### src/rtl/mem_arbiter_pkg.sv
// ---------------------------------------------------------------------------
// mem_arbiter_pkg
// Shared types and constants for the IF/MEM SRAM arbiter:
//   - arbiter FSM state encoding
//   - grant owner encoding
//   - width of the wait-state counter
//   - MIPS load/store opcodes and a small decode helper for the MEM stage
// ---------------------------------------------------------------------------
package mem_arbiter_pkg;

  typedef enum logic [1:0] {
    IDLE   = 2'd0,
    ACCESS = 2'd1,
    DONE   = 2'd2
  } state_e;

  typedef enum logic {
    GNT_IF  = 1'b0,
    GNT_MEM = 1'b1
  } gnt_e;

  // Wait-state counter width; holds WAIT_CYCLES in the range 0..7.
  localparam int WAIT_W = 3;

  localparam logic [5:0] OP_LW = 6'b100011;
  localparam logic [5:0] OP_LB = 6'b100000;
  localparam logic [5:0] OP_SW = 6'b101011;
  localparam logic [5:0] OP_SB = 6'b101000;

  typedef struct packed {
    logic rd;
    logic wr;
    logic byte_op;
  } mem_op_t;

  // Turns a MEM-stage opcode into the request strobes this arbiter expects.
  function automatic mem_op_t decode_mem_op(input logic [5:0] opcode);
    mem_op_t op;
    op = '0;
    case (opcode)
      OP_LW: op.rd = 1'b1;
      OP_LB: begin op.rd = 1'b1; op.byte_op = 1'b1; end
      OP_SW: op.wr = 1'b1;
      OP_SB: begin op.wr = 1'b1; op.byte_op = 1'b1; end
      default: op = '0;
    endcase
    return op;
  endfunction

endpackage

### src/rtl/mem_arbiter_byte_lane.sv
// ---------------------------------------------------------------------------
// mem_byte_lane
// Combinational byte-lane steering for the 32-bit little-endian SRAM.
//   byte_i   : 1 = byte access (LB/SB), 0 = word access
//   lane_i   : byte offset addr[1:0]; only used for byte accesses
//   wdata_i  : store data (byte stores use bits 7:0)
//   rdata_i  : raw SRAM read word
//   be_n_o   : active-low byte enables, lane0 = bits 7:0
//   wdata_o  : SRAM write data (byte stores replicated to every lane)
//   rdata_o  : load result (byte loads sign-extended from the selected lane)
// ---------------------------------------------------------------------------
module mem_byte_lane
  import mem_arbiter_pkg::*;
(
  input  logic        byte_i,
  input  logic [1:0]  lane_i,
  input  logic [31:0] wdata_i,
  input  logic [31:0] rdata_i,
  output logic [3:0]  be_n_o,
  output logic [31:0] wdata_o,
  output logic [31:0] rdata_o
);

  logic [7:0] lane_byte;

  always_comb begin
    be_n_o    = 4'b0000;
    wdata_o   = wdata_i;
    rdata_o   = rdata_i;
    lane_byte = rdata_i[7:0];
    case (lane_i)
      2'd0: lane_byte = rdata_i[7:0];
      2'd1: lane_byte = rdata_i[15:8];
      2'd2: lane_byte = rdata_i[23:16];
      default: lane_byte = rdata_i[31:24];
    endcase
    if (byte_i) begin
      be_n_o  = ~(4'b0001 << lane_i);
      // Replicating the byte lets the SRAM pick it up on whichever lane is enabled.
      wdata_o = {4{wdata_i[7:0]}};
      rdata_o = {{24{lane_byte[7]}}, lane_byte};
    end
  end

endmodule

### src/rtl/mem_arbiter.sv
// ---------------------------------------------------------------------------
// mem_arbiter
// Shares one 32-bit asynchronous SRAM between instruction fetch (IF) and the
// MEM stage. MEM has strict priority. Each access is IDLE -> ACCESS for
// WAIT_CYCLES+1 cycles -> DONE (one-cycle ready pulse) -> IDLE.
// Ports:
//   clk, rst_n                 clock, asynchronous active-low reset
//   if_req/if_addr             fetch request (held until if_ready)
//   if_rdata/if_ready          fetched word and its completion pulse
//   mem_rd/mem_wr/mem_byte     load/store request (held until mem_ready)
//   mem_addr/mem_wdata         load/store address and store data
//   mem_rdata/mem_ready        load result and its completion pulse
//   stall                      freeze the pipeline while anything is pending
//   sram_*                     board SRAM pins (controls active-low)
// ---------------------------------------------------------------------------
module mem_arbiter
  import mem_arbiter_pkg::*;
#(
  parameter int WAIT_CYCLES = 1,
  parameter int SRAM_AW     = 20
) (
  input  logic               clk,
  input  logic               rst_n,
  input  logic               if_req,
  input  logic [31:0]        if_addr,
  output logic [31:0]        if_rdata,
  output logic               if_ready,
  input  logic               mem_rd,
  input  logic               mem_wr,
  input  logic               mem_byte,
  input  logic [31:0]        mem_addr,
  input  logic [31:0]        mem_wdata,
  output logic [31:0]        mem_rdata,
  output logic               mem_ready,
  output logic               stall,
  output logic [SRAM_AW-1:0] sram_addr,
  output logic [31:0]        sram_wdata,
  input  logic [31:0]        sram_rdata,
  output logic [3:0]         sram_be_n,
  output logic               sram_ce_n,
  output logic               sram_oe_n,
  output logic               sram_we_n
);

  localparam logic [WAIT_W-1:0] CNT_LOAD = WAIT_W'(WAIT_CYCLES);

  state_e            state_q, state_d;
  gnt_e              gnt_q, gnt_d;
  logic              wr_q, wr_d;
  logic              byte_q, byte_d;
  logic [31:0]       addr_q, addr_d;
  logic [31:0]       wdata_q, wdata_d;
  logic [WAIT_W-1:0] cnt_q, cnt_d;
  logic [31:0]       if_rdata_q, if_rdata_d;
  logic [31:0]       mem_rdata_q, mem_rdata_d;

  logic [3:0]        lane_be_n;
  logic [31:0]       lane_wdata;
  logic [31:0]       lane_rdata;

  // Address bits above the SRAM word range are not decoded.
  logic              unused_addr_hi;
  assign unused_addr_hi = ^addr_q[31:SRAM_AW+2];

  mem_byte_lane u_lane (
    .byte_i  (byte_q),
    .lane_i  (addr_q[1:0]),
    .wdata_i (wdata_q),
    .rdata_i (sram_rdata),
    .be_n_o  (lane_be_n),
    .wdata_o (lane_wdata),
    .rdata_o (lane_rdata)
  );

  always_ff @(posedge clk or negedge rst_n) begin
    if (!rst_n) begin
      state_q     <= IDLE;
      gnt_q       <= GNT_IF;
      wr_q        <= 1'b0;
      byte_q      <= 1'b0;
      addr_q      <= '0;
      wdata_q     <= '0;
      cnt_q       <= '0;
      if_rdata_q  <= '0;
      mem_rdata_q <= '0;
    end else begin
      state_q     <= state_d;
      gnt_q       <= gnt_d;
      wr_q        <= wr_d;
      byte_q      <= byte_d;
      addr_q      <= addr_d;
      wdata_q     <= wdata_d;
      cnt_q       <= cnt_d;
      if_rdata_q  <= if_rdata_d;
      mem_rdata_q <= mem_rdata_d;
    end
  end

  always_comb begin
    state_d     = state_q;
    gnt_d       = gnt_q;
    wr_d        = wr_q;
    byte_d      = byte_q;
    addr_d      = addr_q;
    wdata_d     = wdata_q;
    cnt_d       = cnt_q;
    if_rdata_d  = if_rdata_q;
    mem_rdata_d = mem_rdata_q;
    case (state_q)
      IDLE: begin
        if (mem_rd || mem_wr) begin
          gnt_d   = GNT_MEM;
          // A simultaneous rd+wr is resolved as a store.
          wr_d    = mem_wr;
          byte_d  = mem_byte;
          addr_d  = mem_addr;
          wdata_d = mem_wdata;
          cnt_d   = CNT_LOAD;
          state_d = ACCESS;
        end else if (if_req) begin
          gnt_d   = GNT_IF;
          wr_d    = 1'b0;
          byte_d  = 1'b0;
          addr_d  = if_addr;
          cnt_d   = CNT_LOAD;
          state_d = ACCESS;
        end
      end
      ACCESS: begin
        if (cnt_q == '0) begin
          if (!wr_q) begin
            if (gnt_q == GNT_MEM) mem_rdata_d = lane_rdata;
            else                  if_rdata_d  = sram_rdata;
          end
          state_d = DONE;
        end else begin
          cnt_d = cnt_q - 1'b1;
        end
      end
      // Always pass through IDLE: the finishing requester still holds its
      // request during DONE and must not be granted twice.
      DONE:    state_d = IDLE;
      default: state_d = IDLE;
    endcase
  end

  // SRAM pin controls decode straight from registered state, so an
  // asynchronous reset releases the bus in the same cycle.
  always_comb begin
    sram_ce_n = 1'b1;
    sram_oe_n = 1'b1;
    sram_we_n = 1'b1;
    sram_be_n = 4'hF;
    case (state_q)
      ACCESS: begin
        sram_ce_n = 1'b0;
        sram_be_n = lane_be_n;
        sram_oe_n = wr_q;
        sram_we_n = ~wr_q;
      end
      DONE: begin
        // Chip stays selected with address/data held for write hold time.
        sram_ce_n = 1'b0;
        sram_be_n = lane_be_n;
      end
      default: ;
    endcase
  end

  assign sram_addr  = addr_q[SRAM_AW+1:2];
  assign sram_wdata = lane_wdata;
  assign if_ready   = (state_q == DONE) && (gnt_q == GNT_IF);
  assign mem_ready  = (state_q == DONE) && (gnt_q == GNT_MEM);
  assign if_rdata   = if_rdata_q;
  assign mem_rdata  = mem_rdata_q;
  // Drops in the ready cycle so the pipeline advances on that edge.
  assign stall      = ((mem_rd | mem_wr) & ~mem_ready) | (if_req & ~if_ready);

endmodule

### config.mk
export PLATFORM = ihp-sg13g2
export DESIGN_NAME = mem_arbiter
export DESIGN_NICKNAME = d
export VERILOG_FILES = /design/src/rtl/mem_arbiter_pkg.sv /design/src/rtl/mem_arbiter_byte_lane.sv /design/src/rtl/mem_arbiter.sv
export SDC_FILE = /design/constraint.sdc
export NUM_CORES = 1
export LEC_CHECK = 0
export BUFFER_PORTS_ARGS = -buffer_cell sg13g2_buf_1
export CAP_MARGIN = 10
export CORE_AREA = 22 22 198 184
export CTS_CLUSTER_SIZE = 4
export DETAILED_ROUTE_END_ITERATION = 8
export DIE_AREA = 0 0 220 206
export PLACE_DENSITY = 0.66
export SETUP_SLACK_MARGIN = 0.5
export SYNTH_ARGS = -nofsm -noshare
export SYNTH_HDL_FRONTEND = slang
export SYNTH_SLANG_ARGS = --single-unit
export TNS_END_PERCENT = 10
### constraint.sdc
create_clock -name clk -period 1.1 [get_ports clk]
set_input_delay 0 -clock clk [delete_from_list [all_inputs] [get_ports clk]]
set_output_delay 0 -clock clk [all_outputs]
set_load 0.02 [all_outputs]
==> results of run 1 <==
-- worst max-delay path, cell delays in order (launching register included) --
cell and delay, ns:
sg13g2_dfrbpq_2 0.20, sg13g2_nor2b_2 0.13, sg13g2_and2_1 0.10, sg13g2_nand3b_1 0.13, sg13g2_buf_8 0.16, sg13g2_buf_16 0.10, sg13g2_mux2_1 0.14
-- cells by family (layout without fill, tap and decap cells) --
logic type,after synthesis,after routing
compound gates,182,182
buf+inv,132,585
flops,126,126
mux,51,51
simple gates,110,110
-- power groups by stage --
stage / clock network [mW] / registers, mW / logic (mW)
finish: 6.08 / 10.9 / 13.4
global route: 6.36 / 11.0 / 14.2
CTS: 6.06 / 10.1 / 8.38
detailed placement: 0 / 10.0 / 7.42
global placement: 0 / 10.0 / 7.36
floorplan: 0 / 10.5 / 4.11
-- area by class of cell --
cell class | instances | share of cell area (%)
clock buffers | 49 | 7.55
inverters | 62 | 1.73
flip-flops and latches | 126 | 31.8
multi-input cells | 343 | 19.5
repair buffers | 472 | 39.4
clock inverters | 2 | 0.0546
-- per-stage QoR --
step | worst slack (ns) | TNS [ns] | cell area (µm²)
after floorplan | 0.104 | 0 | 10700
after global placement | 0.00674 | 0 | 12800
after detailed placement | -0.103 | -0.336 | 12800
after CTS | 0.0192 | 0 | 16500
after global routing | -0.0629 | -0.438 | 19900
final | 0.0151 | 0 | 19900
-- repair_timing --
item,CTS,global route
setup buffers,12,8
resized for setup,67,477
endpoints found under the setup margin,251,251
hold buffers,111,0
endpoints found under the hold margin,121,0
pin swaps,18,73
-- metal layers --
layer	vias to the layer above	wire (µm)	track usage (%)
Metal5	-	0	0
Metal2	2932	19500	22.1
Metal1	3015	-	-
Metal3	208	14900	15.1
Metal4	0	1970	0.678
-- sequential cells by signal, summed over array words and instances, names as in the netlist --
register / flops
mem_rdata: 32
addr_q: 22
state_q: 2
gnt_q: 1
cnt_q: 3
if_rdata: 32
wr_q: 1
wdata_q: 32
byte_q: 1
-- path summary, 6_finish.rpt --
check,endpoint,slack [ns],cells after the start
max in group asynchronous,wdata_q[0],0.67,3
worst max-delay path,if_rdata[16],0.02,6
worst min-delay path,if_rdata[27],0.04,1
worst min register to register,addr_q[8],0.29,2
min in group clk,cnt_q[2],0.08,4
worst max register to register,if_rdata[16],0.02,6
-- cell usage in the layout (no fill, tap or decap), drive strengths merged, types with 3 or more instances in the layout --
| master | count |
|---|---|
| a21oi | 62 |
| a22oi | 34 |
| and2 | 23 |
| buf | 410 |
| dfrbpq | 126 |
| dlygate4sd3 | 111 |
| inv | 64 |
| mux2 | 50 |
| nand2 | 61 |
| nand2b | 4 |
| nor2 | 12 |
| nor2b | 3 |
| o21ai | 85 |
| or2 | 3 |
==> flow_results.xml, run 1 <==
<?xml version="1.0" encoding="UTF-8"?>
<metrics>
  <group name="timing">
    <metric name="period_needed" unit="ns">1.08</metric>
    <metric name="timing.slew.headroom" unit="%">84.9</metric>
    <metric name="timing.hold.ws" unit="ns">0.0447</metric>
    <metric name="rsz_0062_raised_after_global_routing" unit="">true</metric>
    <metric name="period_share" unit="%">98.6</metric>
    <metric name="setup_viol_count_final" unit="">0</metric>
    <metric name="maxSlewViolCount" unit="">0</metric>
    <metric name="worst_clock_skew" unit="ns">0.0132</metric>
    <metric name="hold_violations" unit="">0</metric>
    <metric name="fmaxAchievable" unit="GHz">0.922</metric>
    <metric name="tightest_slew" unit="ns">0.379</metric>
    <metric name="number_of_max_fanout_violations_in_the_final_report" unit="">1</metric>
  </group>
  <group name="logic_synthesis">
    <metric name="synthTopCellsByCount" unit="">126 x sg13g2_dfrbpq_1, 85 x sg13g2_o21ai_1, 62 x sg13g2_a21oi_1, 62 x sg13g2_inv_1, 60 x sg13g2_nand2_1</metric>
    <metric name="synth_simple_gate_area_share" unit="%">8.24</metric>
    <metric name="synth.largest_area_cell" unit="">sg13g2_dfrbpq_1</metric>
    <metric name="syn-cell-area" unit="µm²">10700</metric>
    <metric name="synth.top_cell.area_share" unit="%">57.5</metric>
    <metric name="post_synth_inst_count" unit="">601</metric>
    <metric name="ys.warnings.count" unit="">1</metric>
    <metric name="yosys-mux-area-fraction" unit="%">8.80</metric>
    <metric name="synth_seq_area_share" unit="%">57.5</metric>
    <metric name="synth_most_common_cell" unit="">sg13g2_dfrbpq_1</metric>
    <metric name="synth.net_count" unit="">735</metric>
    <metric name="ys_ff_latch" unit="">126</metric>
    <metric name="synth_compound_area_share" unit="%">16.0</metric>
    <metric name="xor_and_xnor_area_share_after_synthesis" unit="%">0</metric>
    <metric name="dominant_combinational_cell_family_by_area_after_synthesis" unit="">compound AO/OA/AOI/OAI gates</metric>
    <metric name="synth_area_per_cell" unit="µm²">17.9</metric>
    <metric name="synth_top_flop_cell" unit="">sg13g2_dfrbpq_1</metric>
    <metric name="synth.area.top_cells" unit="">sg13g2_dfrbpq_1 57%, sg13g2_mux2_1 8.4%, sg13g2_o21ai_1 7.2%</metric>
    <metric name="yosysUniqueCellTypes" unit="">24</metric>
  </group>
  <group name="detailed_routing">
    <metric name="dr_total_vias" unit="">6155</metric>
    <metric name="dr.pass1.iters" unit="">4</metric>
    <metric name="drc" unit="">0</metric>
    <metric name="postRouteWirelength" unit="µm">36400</metric>
    <metric name="post_drt_wl_per_cell" unit="µm">34.5</metric>
    <metric name="1st_iter_drt_viols" unit="">434</metric>
    <metric name="drtAntennaViolNets" unit="">0</metric>
    <metric name="route.detailed.vias_per_inst" unit="">5.84</metric>
  </group>
  <group name="floorplan">
    <metric name="die_width" unit="µm">220</metric>
    <metric name="initial_utilization" unit="%">38.5</metric>
    <metric name="coreArea" unit="µm²">27900</metric>
    <metric name="num_rows" unit="">42</metric>
    <metric name="nWellTaps" unit="">0</metric>
    <metric name="top_level_ports" unit="">260</metric>
    <metric name="design.die.area" unit="µm²">45300</metric>
    <metric name="die_height" unit="µm">206</metric>
  </group>
  <group name="power">
    <metric name="vdd_ir_drop_max" unit="mV">32.8</metric>
    <metric name="comb_power_share" unit="%">44.2</metric>
    <metric name="totalPowerFinal" unit="mW">30.4</metric>
    <metric name="net-switching-power" unit="mW">8.56</metric>
    <metric name="swShare" unit="%">28.2</metric>
    <metric name="seq_pwr_share" unit="%">35.8</metric>
    <metric name="proportion_of_power_drawn_by_the_clock_network" unit="%">20.0</metric>
    <metric name="p_leak" unit="nW">786</metric>
    <metric name="p_int" unit="mW">21.8</metric>
    <metric name="power.density_cell_area" unit="nW/µm²">1520</metric>
  </group>
  <group name="layout">
    <metric name="antenna_cells" unit="">0</metric>
    <metric name="ff_latch_area" unit="µm²">6350</metric>
    <metric name="fillCellCount" unit="">1046</metric>
    <metric name="final_util" unit="%">71.5</metric>
    <metric name="post_route_cells_drive_above_1_share" unit="%">41.1</metric>
    <metric name="fin_nets" unit="">1188</metric>
    <metric name="layout.cells.non_filler" unit="">1054</metric>
    <metric name="multi_input_area" unit="µm²">3880</metric>
    <metric name="layout-area-overhead-vs-synth" unit="%">85.6</metric>
  </group>
  <group name="clocking">
    <metric name="cts.sink_count" unit="">126</metric>
    <metric name="clkLatencyLatePin" unit="ns">0.37</metric>
    <metric name="htree_num_levels" unit="">5</metric>
    <metric name="cts_root_buffer" unit="">sg13g2_buf_8</metric>
    <metric name="tritoncts" unit="">built</metric>
    <metric name="cts-root-to-sink-buffers" unit="">3</metric>
    <metric name="cts-buffers-inserted" unit="">49</metric>
    <metric name="path_clk_slew" unit="ns">0.02</metric>
  </group>
  <group name="status">
    <metric name="violations" unit="">fanout limit</metric>
    <metric name="outcome" unit="">complete, but fails checks</metric>
  </group>
  <group name="critical_path">
    <metric name="regToRegStartpoint" unit="">state_q[0]</metric>
    <metric name="criticalPathCategory" unit="">reg2reg</metric>
    <metric name="critPathLaunchType" unit="">flip-flop</metric>
    <metric name="crit_path_max_fanout" unit="">8</metric>
    <metric name="worst_ep_arrival" unit="ns">1.32</metric>
    <metric name="worst_setup_path_startpoint" unit="">state_q[0]</metric>
    <metric name="cp_data_required_time" unit="ns">1.34</metric>
    <metric name="end_kind" unit="">flip-flop</metric>
  </group>
  <group name="global_routing">
    <metric name="grt_remaining_overflow" unit="">0</metric>
    <metric name="grt_first_pass_wirelength" unit="µm">46000</metric>
    <metric name="grt_max_degree" unit="">17</metric>
    <metric name="grt.total_usage" unit="%">9.24</metric>
    <metric name="initial_antenna_violation_count" unit="">0</metric>
    <metric name="grt_pass1_vias" unit="">6074</metric>
  </group>
  <group name="hold_path">
    <metric name="hold_class" unit="">in2async</metric>
  </group>
  <group name="place">
    <metric name="port_buffers" unit="">239</metric>
    <metric name="place_inst" unit="">872</metric>
    <metric name="gpl.final_weighted_congestion" unit="">0.612</metric>
    <metric name="hpwl" unit="µm">22400</metric>
  </group>
  <group name="flow_run">
    <metric name="max_cap_violations" unit="">0</metric>
  </group>
</metrics>
No activity file was read; power rests on OpenSTA's default activity.
==> run 2: changes to the inputs <==
--- a/constraint.sdc
+++ b/constraint.sdc
@@ -3,2 +3,2 @@
 set_output_delay 0 -clock clk [all_outputs]
-set_load 0.02 [all_outputs]
+set_load 0.01 [all_outputs]
==> flow_results.xml, run 2 (synthesis results as in run 1) <==
<?xml version="1.0" encoding="UTF-8"?>
<metrics>
  <group name="detailed_routing">
    <metric name="drtAntennaViolNets" unit="">0</metric>
    <metric name="metal2_length" unit="µm">19400</metric>
    <metric name="postRouteWirelength" unit="µm">36500</metric>
    <metric name="dr_total_vias" unit="">6254</metric>
    <metric name="route.detailed.vias_per_inst" unit="">5.87</metric>
    <metric name="metal4_wirelength" unit="µm">1840</metric>
    <metric name="wl_metal3" unit="µm">15100</metric>
    <metric name="dr.pass1.iters" unit="">4</metric>
    <metric name="drc" unit="">0</metric>
    <metric name="top_layer_used" unit="">Metal5</metric>
    <metric name="post_drt_wl_per_cell" unit="µm">34.2</metric>
    <metric name="1st_iter_drt_viols" unit="">484</metric>
  </group>
  <group name="power">
    <metric name="p_int" unit="mW">20.3</metric>
    <metric name="vdd_ir_drop_max" unit="mV">19.8</metric>
    <metric name="p_leak" unit="nW">798</metric>
    <metric name="comb_power_share" unit="%">40.1</metric>
    <metric name="swShare" unit="%">26.8</metric>
    <metric name="net-switching-power" unit="mW">7.43</metric>
    <metric name="seq_pwr_share" unit="%">38.1</metric>
    <metric name="proportion_of_power_drawn_by_the_clock_network" unit="%">21.9</metric>
    <metric name="power.density_cell_area" unit="nW/µm²">1450</metric>
  </group>
  <group name="layout">
    <metric name="layout-area-overhead-vs-synth" unit="%">77.3</metric>
    <metric name="antenna_cells" unit="">0</metric>
    <metric name="fillCellCount" unit="">1170</metric>
    <metric name="layout.cells.most_common_list" unit="">184 x sg13g2_buf_1, 120 x sg13g2_buf_8, 113 x sg13g2_dlygate4sd3_1</metric>
    <metric name="mostFrequentLayoutCell" unit="">sg13g2_buf_1</metric>
    <metric name="fin_nets" unit="">1200</metric>
    <metric name="post_route_cells_drive_above_1_share" unit="%">34.9</metric>
    <metric name="layout.cells.non_filler" unit="">1066</metric>
  </group>
  <group name="timing">
    <metric name="period_share" unit="%">103</metric>
    <metric name="timing.slew.headroom" unit="%">85.7</metric>
    <metric name="fmaxAchievable" unit="GHz">0.879</metric>
    <metric name="setup_viol_count_final" unit="">3</metric>
    <metric name="timing.hold.ws" unit="ns">0.0757</metric>
    <metric name="rsz_0062_raised_after_global_routing" unit="">true</metric>
    <metric name="hold_violations" unit="">0</metric>
    <metric name="maxSlewViolCount" unit="">0</metric>
    <metric name="worst_clock_skew" unit="ns">0.00512</metric>
    <metric name="postLayoutSetupSlackWorst" unit="ns">-0.0370</metric>
    <metric name="period_needed" unit="ns">1.14</metric>
    <metric name="totalNegativeSetupSlack" unit="ns">-0.0782</metric>
    <metric name="number_of_max_fanout_violations_in_the_final_report" unit="">1</metric>
    <metric name="tightest_slew" unit="ns">0.357</metric>
  </group>
  <group name="floorplan">
    <metric name="top_level_ports" unit="">260</metric>
    <metric name="design.die.area" unit="µm²">45300</metric>
    <metric name="initial_utilization" unit="%">38.5</metric>
    <metric name="num_rows" unit="">42</metric>
    <metric name="coreArea" unit="µm²">27900</metric>
    <metric name="die_width" unit="µm">220</metric>
    <metric name="nWellTaps" unit="">0</metric>
    <metric name="die_height" unit="µm">206</metric>
  </group>
  <group name="global_routing">
    <metric name="initial_antenna_violation_count" unit="">0</metric>
    <metric name="grt_pass1_vias" unit="">6151</metric>
    <metric name="grt_remaining_overflow" unit="">0</metric>
    <metric name="grt_max_degree" unit="">17</metric>
    <metric name="grt.total_usage" unit="%">9.60</metric>
    <metric name="grt_first_pass_wirelength" unit="µm">47800</metric>
  </group>
  <group name="hold_path">
    <metric name="hold_class" unit="">in2async</metric>
  </group>
  <group name="critical_path">
    <metric name="end_kind" unit="">flip-flop</metric>
    <metric name="criticalPathCategory" unit="">reg2reg</metric>
    <metric name="cp_data_required_time" unit="ns">1.33</metric>
    <metric name="worst_ep_arrival" unit="ns">1.37</metric>
    <metric name="timing.reg2reg.setup_slack" unit="ns">-0.04</metric>
    <metric name="critPathLaunchType" unit="">flip-flop</metric>
    <metric name="crit_path_max_fanout" unit="">6</metric>
  </group>
  <group name="clocking">
    <metric name="htree_num_levels" unit="">5</metric>
    <metric name="cts.sink_count" unit="">126</metric>
    <metric name="clkLatencyLatePin" unit="ns">0.37</metric>
    <metric name="tritoncts" unit="">built</metric>
    <metric name="path_clk_slew" unit="ns">0.02</metric>
    <metric name="cts-buffers-inserted" unit="">49</metric>
    <metric name="cts_root_buffer" unit="">sg13g2_buf_8</metric>
    <metric name="cts-root-to-sink-buffers" unit="">3</metric>
  </group>
  <group name="status">
    <metric name="outcome" unit="">complete, but fails checks</metric>
    <metric name="violations" unit="">fanout limit, setup timing</metric>
  </group>
  <group name="flow_run">
    <metric name="max_cap_violations" unit="">0</metric>
  </group>
  <group name="place">
    <metric name="hpwl" unit="µm">22500</metric>
    <metric name="port_buffers" unit="">239</metric>
    <metric name="gpl.final_weighted_congestion" unit="">0.611</metric>
    <metric name="place_inst" unit="">868</metric>
    <metric name="pre_cts_ws" unit="ns">-0.0206</metric>
  </group>
</metrics>
-- run 2: cell types whose count changed in the layout (fill, tap and decap cells not counted), moves of 2 or more --
cell                  change
sg13g2_dlygate4sd3_1      +2
sg13g2_a21oi_1            +5
sg13g2_buf_16            -11
sg13g2_dfrbpq_2          -41
sg13g2_buf_1             +27
sg13g2_dfrbpq_1          +41
sg13g2_a21oi_2            -5
sg13g2_buf_8             -33
sg13g2_buf_2             +26
-- run 2: routing by layer --
| layer | vias to the layer above | track usage, % |
|---|---|---|
| Metal1 | 3043 | - |
| Metal2 | 2963 | 23.7 |
| Metal3 | 242 | 15.2 |
| Metal4 | 6 | 0.570 |
| Metal5 | - | 0 |
-- run 2: final cells by class --
class                           count  area (µm²)  share of cell area (%)
Multi-Input combinational cell    343        3860                    20.3
Sequential cell                   126        6270                    32.9
Clock buffer                       49        1500                    7.90
Inverter                           62         348                    1.83
Timing Repair Buffer              484        7050                    37.0
Clock inverter                      2        10.9                  0.0572
-- run 2: power by group through the flow --
stage,Combinational [mW],Clock [mW],Sequential (mW)
after floorplan,3.64,0,10.1
after global placement,6.47,0,10.0
after detailed placement,6.53,0,10.0
after CTS,7.58,6.08,10.0
after global routing,11.8,6.34,10.7
final,11.1,6.05,10.5
-- run 2: final timing paths --
path | from | endpoint | depth (start not counted)
setup / recovery | state_q[0] | mem_rdata[14] | 7
hold / removal | rst_n | mem_rdata[25] | 2
setup reg to reg | state_q[0] | mem_rdata[14] | 7
hold reg to reg | addr_q[15] | addr_q[15] | 2
max in group asynchronous | rst_n | if_rdata[14] | 2
min in group clk | if_req | state_q[0] | 4
-- run 2: critical path, cell delays in order, from the launching register on --
cell and delay, ns:
sg13g2_dfrbpq_2 0.20, sg13g2_nor2b_2 0.13, sg13g2_nand4_1 0.14, sg13g2_buf_4 0.16, sg13g2_buf_8 0.10, sg13g2_buf_16 0.08
sg13g2_a21oi_1 0.10, sg13g2_a22oi_1 0.09
-- run 2: timing repair --
item,CTS,global route
setup buffers,21,13
endpoints found under the hold margin,123,0
pin swaps,24,70
gates resized for setup,75,342
setup endpoints to repair,251,252
hold buffers,113,0
-- run 2: stage by stage --
step | area, µm² | utilization (%) | power [mW]
finish | 19000 | 68.3 | 27.7
detailed placement | 12900 | 46.1 | 16.6
floorplan | 10700 | - | 13.7
global route | 19000 | 68.3 | 28.8
CTS | 16800 | 60.3 | 23.7
global placement | 12900 | 46.1 | 16.5
==> run 3: changes to the inputs <==
Settings changed: CORE_AREA 22 22 198 184 to 22 22 201 186, DIE_AREA 0 0 220 206 to 0 0 223 208, SYNTH_HIERARCHICAL set to 1.
==> flow_results.xml, run 3 <==
<?xml version="1.0" encoding="UTF-8"?>
<metrics>
  <group name="status">
    <metric name="outcome" unit="">complete, but fails checks</metric>
    <metric name="violations" unit="">fanout limit, setup timing</metric>
  </group>
  <group name="critical_path">
    <metric name="crit_path_max_fanout" unit="">6</metric>
    <metric name="regToRegStartpoint" unit="">byte_q</metric>
    <metric name="critical_path.cell_chain" unit="">buf_8 -&gt; buf_8 -&gt; and2_1 -&gt; a22oi_1 -&gt; buf_8 -&gt; buf_2 -&gt; o21ai_1 -&gt; mux2_1</metric>
    <metric name="worst_ep_arrival" unit="ns">1.36</metric>
    <metric name="slowest_delay" unit="ns">0.21</metric>
    <metric name="cp_data_required_time" unit="ns">1.35</metric>
    <metric name="end_kind" unit="">flip-flop</metric>
    <metric name="cpMaxStageDelayCell" unit="">sg13g2_dfrbpq_2</metric>
    <metric name="reg2reg_depth" unit="">8</metric>
    <metric name="timing.reg2reg.setup_slack" unit="ns">-0.01</metric>
    <metric name="timing.critical_path.mode_cell" unit="">sg13g2_buf_8</metric>
    <metric name="crit_path_max_delay_family" unit="">buffers and inverters</metric>
    <metric name="worst-path-buf-inv" unit="">4</metric>
    <metric name="criticalPathCategory" unit="">reg2reg</metric>
    <metric name="critical_path.reg2reg.endpoint" unit="">mem_rdata[13]</metric>
    <metric name="critPathLaunchType" unit="">flip-flop</metric>
  </group>
  <group name="power">
    <metric name="totalPowerFinal" unit="mW">27.4</metric>
    <metric name="vdd_ir_drop_max" unit="mV">19.9</metric>
    <metric name="power.density_cell_area" unit="nW/µm²">1490</metric>
    <metric name="p_leak" unit="nW">906</metric>
  </group>
  <group name="detailed_routing">
    <metric name="postRouteWirelength" unit="µm">33600</metric>
    <metric name="wl_metal3" unit="µm">13600</metric>
    <metric name="drc" unit="">0</metric>
    <metric name="route.detailed.vias_per_inst" unit="">5.74</metric>
    <metric name="1st_iter_drt_viols" unit="">305</metric>
    <metric name="metal4_wirelength" unit="µm">1260</metric>
    <metric name="dr_total_vias" unit="">5500</metric>
    <metric name="drtAntennaViolNets" unit="">0</metric>
    <metric name="dr.pass1.iters" unit="">5</metric>
    <metric name="metal2_length" unit="µm">18800</metric>
    <metric name="post_drt_wl_per_cell" unit="µm">35.1</metric>
  </group>
  <group name="layout">
    <metric name="post_route_cells_drive_above_1_share" unit="%">33.6</metric>
    <metric name="layout.cells.non_filler" unit="">958</metric>
    <metric name="layout-area-overhead-vs-synth" unit="%">66.7</metric>
    <metric name="layout.cells.most_common_list" unit="">153 x sg13g2_buf_1, 150 x sg13g2_mux2_1, 117 x sg13g2_buf_8</metric>
    <metric name="mostFrequentLayoutCell" unit="">sg13g2_buf_1</metric>
    <metric name="layout.cell_area.non_filler" unit="µm²">18400</metric>
    <metric name="antenna_cells" unit="">0</metric>
    <metric name="fin_nets" unit="">1092</metric>
    <metric name="final_util" unit="%">63.3</metric>
  </group>
  <group name="timing">
    <metric name="number_of_max_fanout_violations_in_the_final_report" unit="">1</metric>
    <metric name="hold_violations" unit="">0</metric>
    <metric name="period_needed" unit="ns">1.11</metric>
    <metric name="totalNegativeSetupSlack" unit="ns">-0.00997</metric>
    <metric name="tightest_slew" unit="ns">0.258</metric>
    <metric name="fmaxAchievable" unit="GHz">0.901</metric>
    <metric name="postLayoutSetupSlackWorst" unit="ns">-0.00997</metric>
    <metric name="rsz_0062_raised_after_global_routing" unit="">true</metric>
    <metric name="worst_clock_skew" unit="ns">0.0143</metric>
    <metric name="timing.hold.ws" unit="ns">0.00362</metric>
    <metric name="timing.slew.headroom" unit="%">89.7</metric>
    <metric name="maxSlewViolCount" unit="">0</metric>
    <metric name="period_share" unit="%">101</metric>
    <metric name="setup_viol_count_final" unit="">1</metric>
  </group>
  <group name="clocking">
    <metric name="cts.sink_count" unit="">126</metric>
    <metric name="cts_root_buffer" unit="">sg13g2_buf_8</metric>
    <metric name="tritoncts" unit="">built</metric>
    <metric name="htree_num_levels" unit="">5</metric>
    <metric name="cts-buffers-inserted" unit="">49</metric>
    <metric name="clkLatencyLatePin" unit="ns">0.37</metric>
    <metric name="path_clk_slew" unit="ns">0.02</metric>
    <metric name="cts-root-to-sink-buffers" unit="">3</metric>
  </group>
  <group name="logic_synthesis">
    <metric name="synth.net_count" unit="">652</metric>
    <metric name="synth.area.top_cells" unit="">sg13g2_dfrbpq_1 56%, sg13g2_mux2_1 25%, sg13g2_o21ai_1 5.3%</metric>
    <metric name="yosys-mux-area-fraction" unit="%">24.7</metric>
    <metric name="synth_simple_gate_area_share" unit="%">3.11</metric>
    <metric name="syn-cell-area" unit="µm²">11000</metric>
    <metric name="synthTopCellsByCount" unit="">150 x sg13g2_mux2_1, 126 x sg13g2_dfrbpq_1, 65 x sg13g2_o21ai_1</metric>
    <metric name="synth.top_cell.area_share" unit="%">56.0</metric>
    <metric name="dominant_combinational_cell_family_by_area_after_synthesis" unit="">multiplexers</metric>
    <metric name="synth_top_flop_cell" unit="">sg13g2_dfrbpq_1</metric>
    <metric name="synth.largest_area_cell" unit="">sg13g2_dfrbpq_1</metric>
    <metric name="synth_area_per_cell" unit="µm²">21.3</metric>
    <metric name="post_synth_inst_count" unit="">518</metric>
    <metric name="yosysUniqueCellTypes" unit="">23</metric>
    <metric name="xor_and_xnor_area_share_after_synthesis" unit="%">0</metric>
    <metric name="ys.warnings.count" unit="">4</metric>
    <metric name="synth_compound_area_share" unit="%">7.33</metric>
    <metric name="synth_most_common_cell" unit="">sg13g2_mux2_1</metric>
    <metric name="ys_ff_latch" unit="">126</metric>
    <metric name="synth_seq_area_share" unit="%">56.0</metric>
  </group>
  <group name="floorplan">
    <metric name="initial_utilization" unit="%">38.0</metric>
    <metric name="die_width" unit="µm">223</metric>
    <metric name="coreArea" unit="µm²">29000</metric>
    <metric name="nWellTaps" unit="">0</metric>
    <metric name="num_rows" unit="">43</metric>
    <metric name="top_level_ports" unit="">260</metric>
    <metric name="design.die.area" unit="µm²">46400</metric>
    <metric name="die_height" unit="µm">208</metric>
  </group>
  <group name="flow_run">
    <metric name="max_cap_violations" unit="">0</metric>
  </group>
  <group name="place">
    <metric name="place_inst" unit="">780</metric>
    <metric name="hpwl" unit="µm">21500</metric>
    <metric name="pre_cts_ws" unit="ns">0.0170</metric>
    <metric name="port_buffers" unit="">239</metric>
    <metric name="placed_cell_area" unit="µm²">12900</metric>
    <metric name="gpl.final_weighted_congestion" unit="">0.575</metric>
  </group>
  <group name="global_routing">
    <metric name="grt_remaining_overflow" unit="">0</metric>
    <metric name="initial_antenna_violation_count" unit="">0</metric>
    <metric name="grt.total_usage" unit="%">8.94</metric>
    <metric name="grt_first_pass_wirelength" unit="µm">44700</metric>
    <metric name="grt_pass1_vias" unit="">5550</metric>
    <metric name="grt_max_degree" unit="">17</metric>
  </group>
  <group name="hold_path">
    <metric name="hold_class" unit="">in2async</metric>
  </group>
</metrics>
==> run 3: cell count changes in the layout (fill, tap and decap cells not counted), sizes merged, moves of 7 or more <==
cell / change
buf: -37
and2: -19
a22oi: -18
a21oi: -57
nand2: -49
o21ai: -20
mux2: +100
nor2: -7
==> run 3: cell families after synthesis <==
kind of cell / count (synthesis)
AND/OR/NAND/NOR: 39
AO/OA/AOI/OAI: 86
multiplexers: 150
buffers and inverters: 117
flip-flops: 126
==> run 3: power by group <==
| part | switching, mW | internal (mW) | total [mW] |
|---|---|---|---|
| clock network | 1.76 | 4.31 | 6.06 |
| registers | 1.15 | 9.53 | 10.7 |
| logic | 3.97 | 6.72 | 10.7 |
| total | 6.88 | 20.6 | 27.4 |
==> run 3: how the worst max path moves through the flow <==
stage                     from  slack [ns]  cells past startpoint       endpoint
floorplan           state_q[0]        0.13                      5   if_rdata[10]
global placement     addr_q[0]       0.009                      6   mem_rdata[3]
detailed placement   addr_q[0]        0.02                      6  mem_rdata[13]
CTS                  addr_q[0]        0.03                      6   sram_be_n[3]
global route            byte_q       -0.03                      8  mem_rdata[30]
finish                  byte_q       -0.01                      8  mem_rdata[13]
==> run 3: what timing repair did <==
item                                    CTS  global route
pin swaps                                11            17
endpoints found under the hold margin   122             2
endpoints found under the setup margin  252           260
gates resized for setup                  85           260
setup buffers                             9             4
hold buffers                            111             3
==> run 3: metal layers <==
layer   track usage, %  vias up  share of wire (%)
Metal1               -     2738                  -
Metal2            23.3     2591                 56
Metal3            13.4      171                 40
Metal4           0.232        0                3.8
Metal5               0        -                  0
==> run 3: final cells by class <==
class | count | area (µm²)
Clock buffer | 49 | 1500
Inverter | 58 | 343
Multi-Input combinational cell | 275 | 3990
Clock inverter | 2 | 10.9
Timing Repair Buffer | 448 | 6250
Fill cell | 1260 | 10600
Sequential cell | 126 | 6280
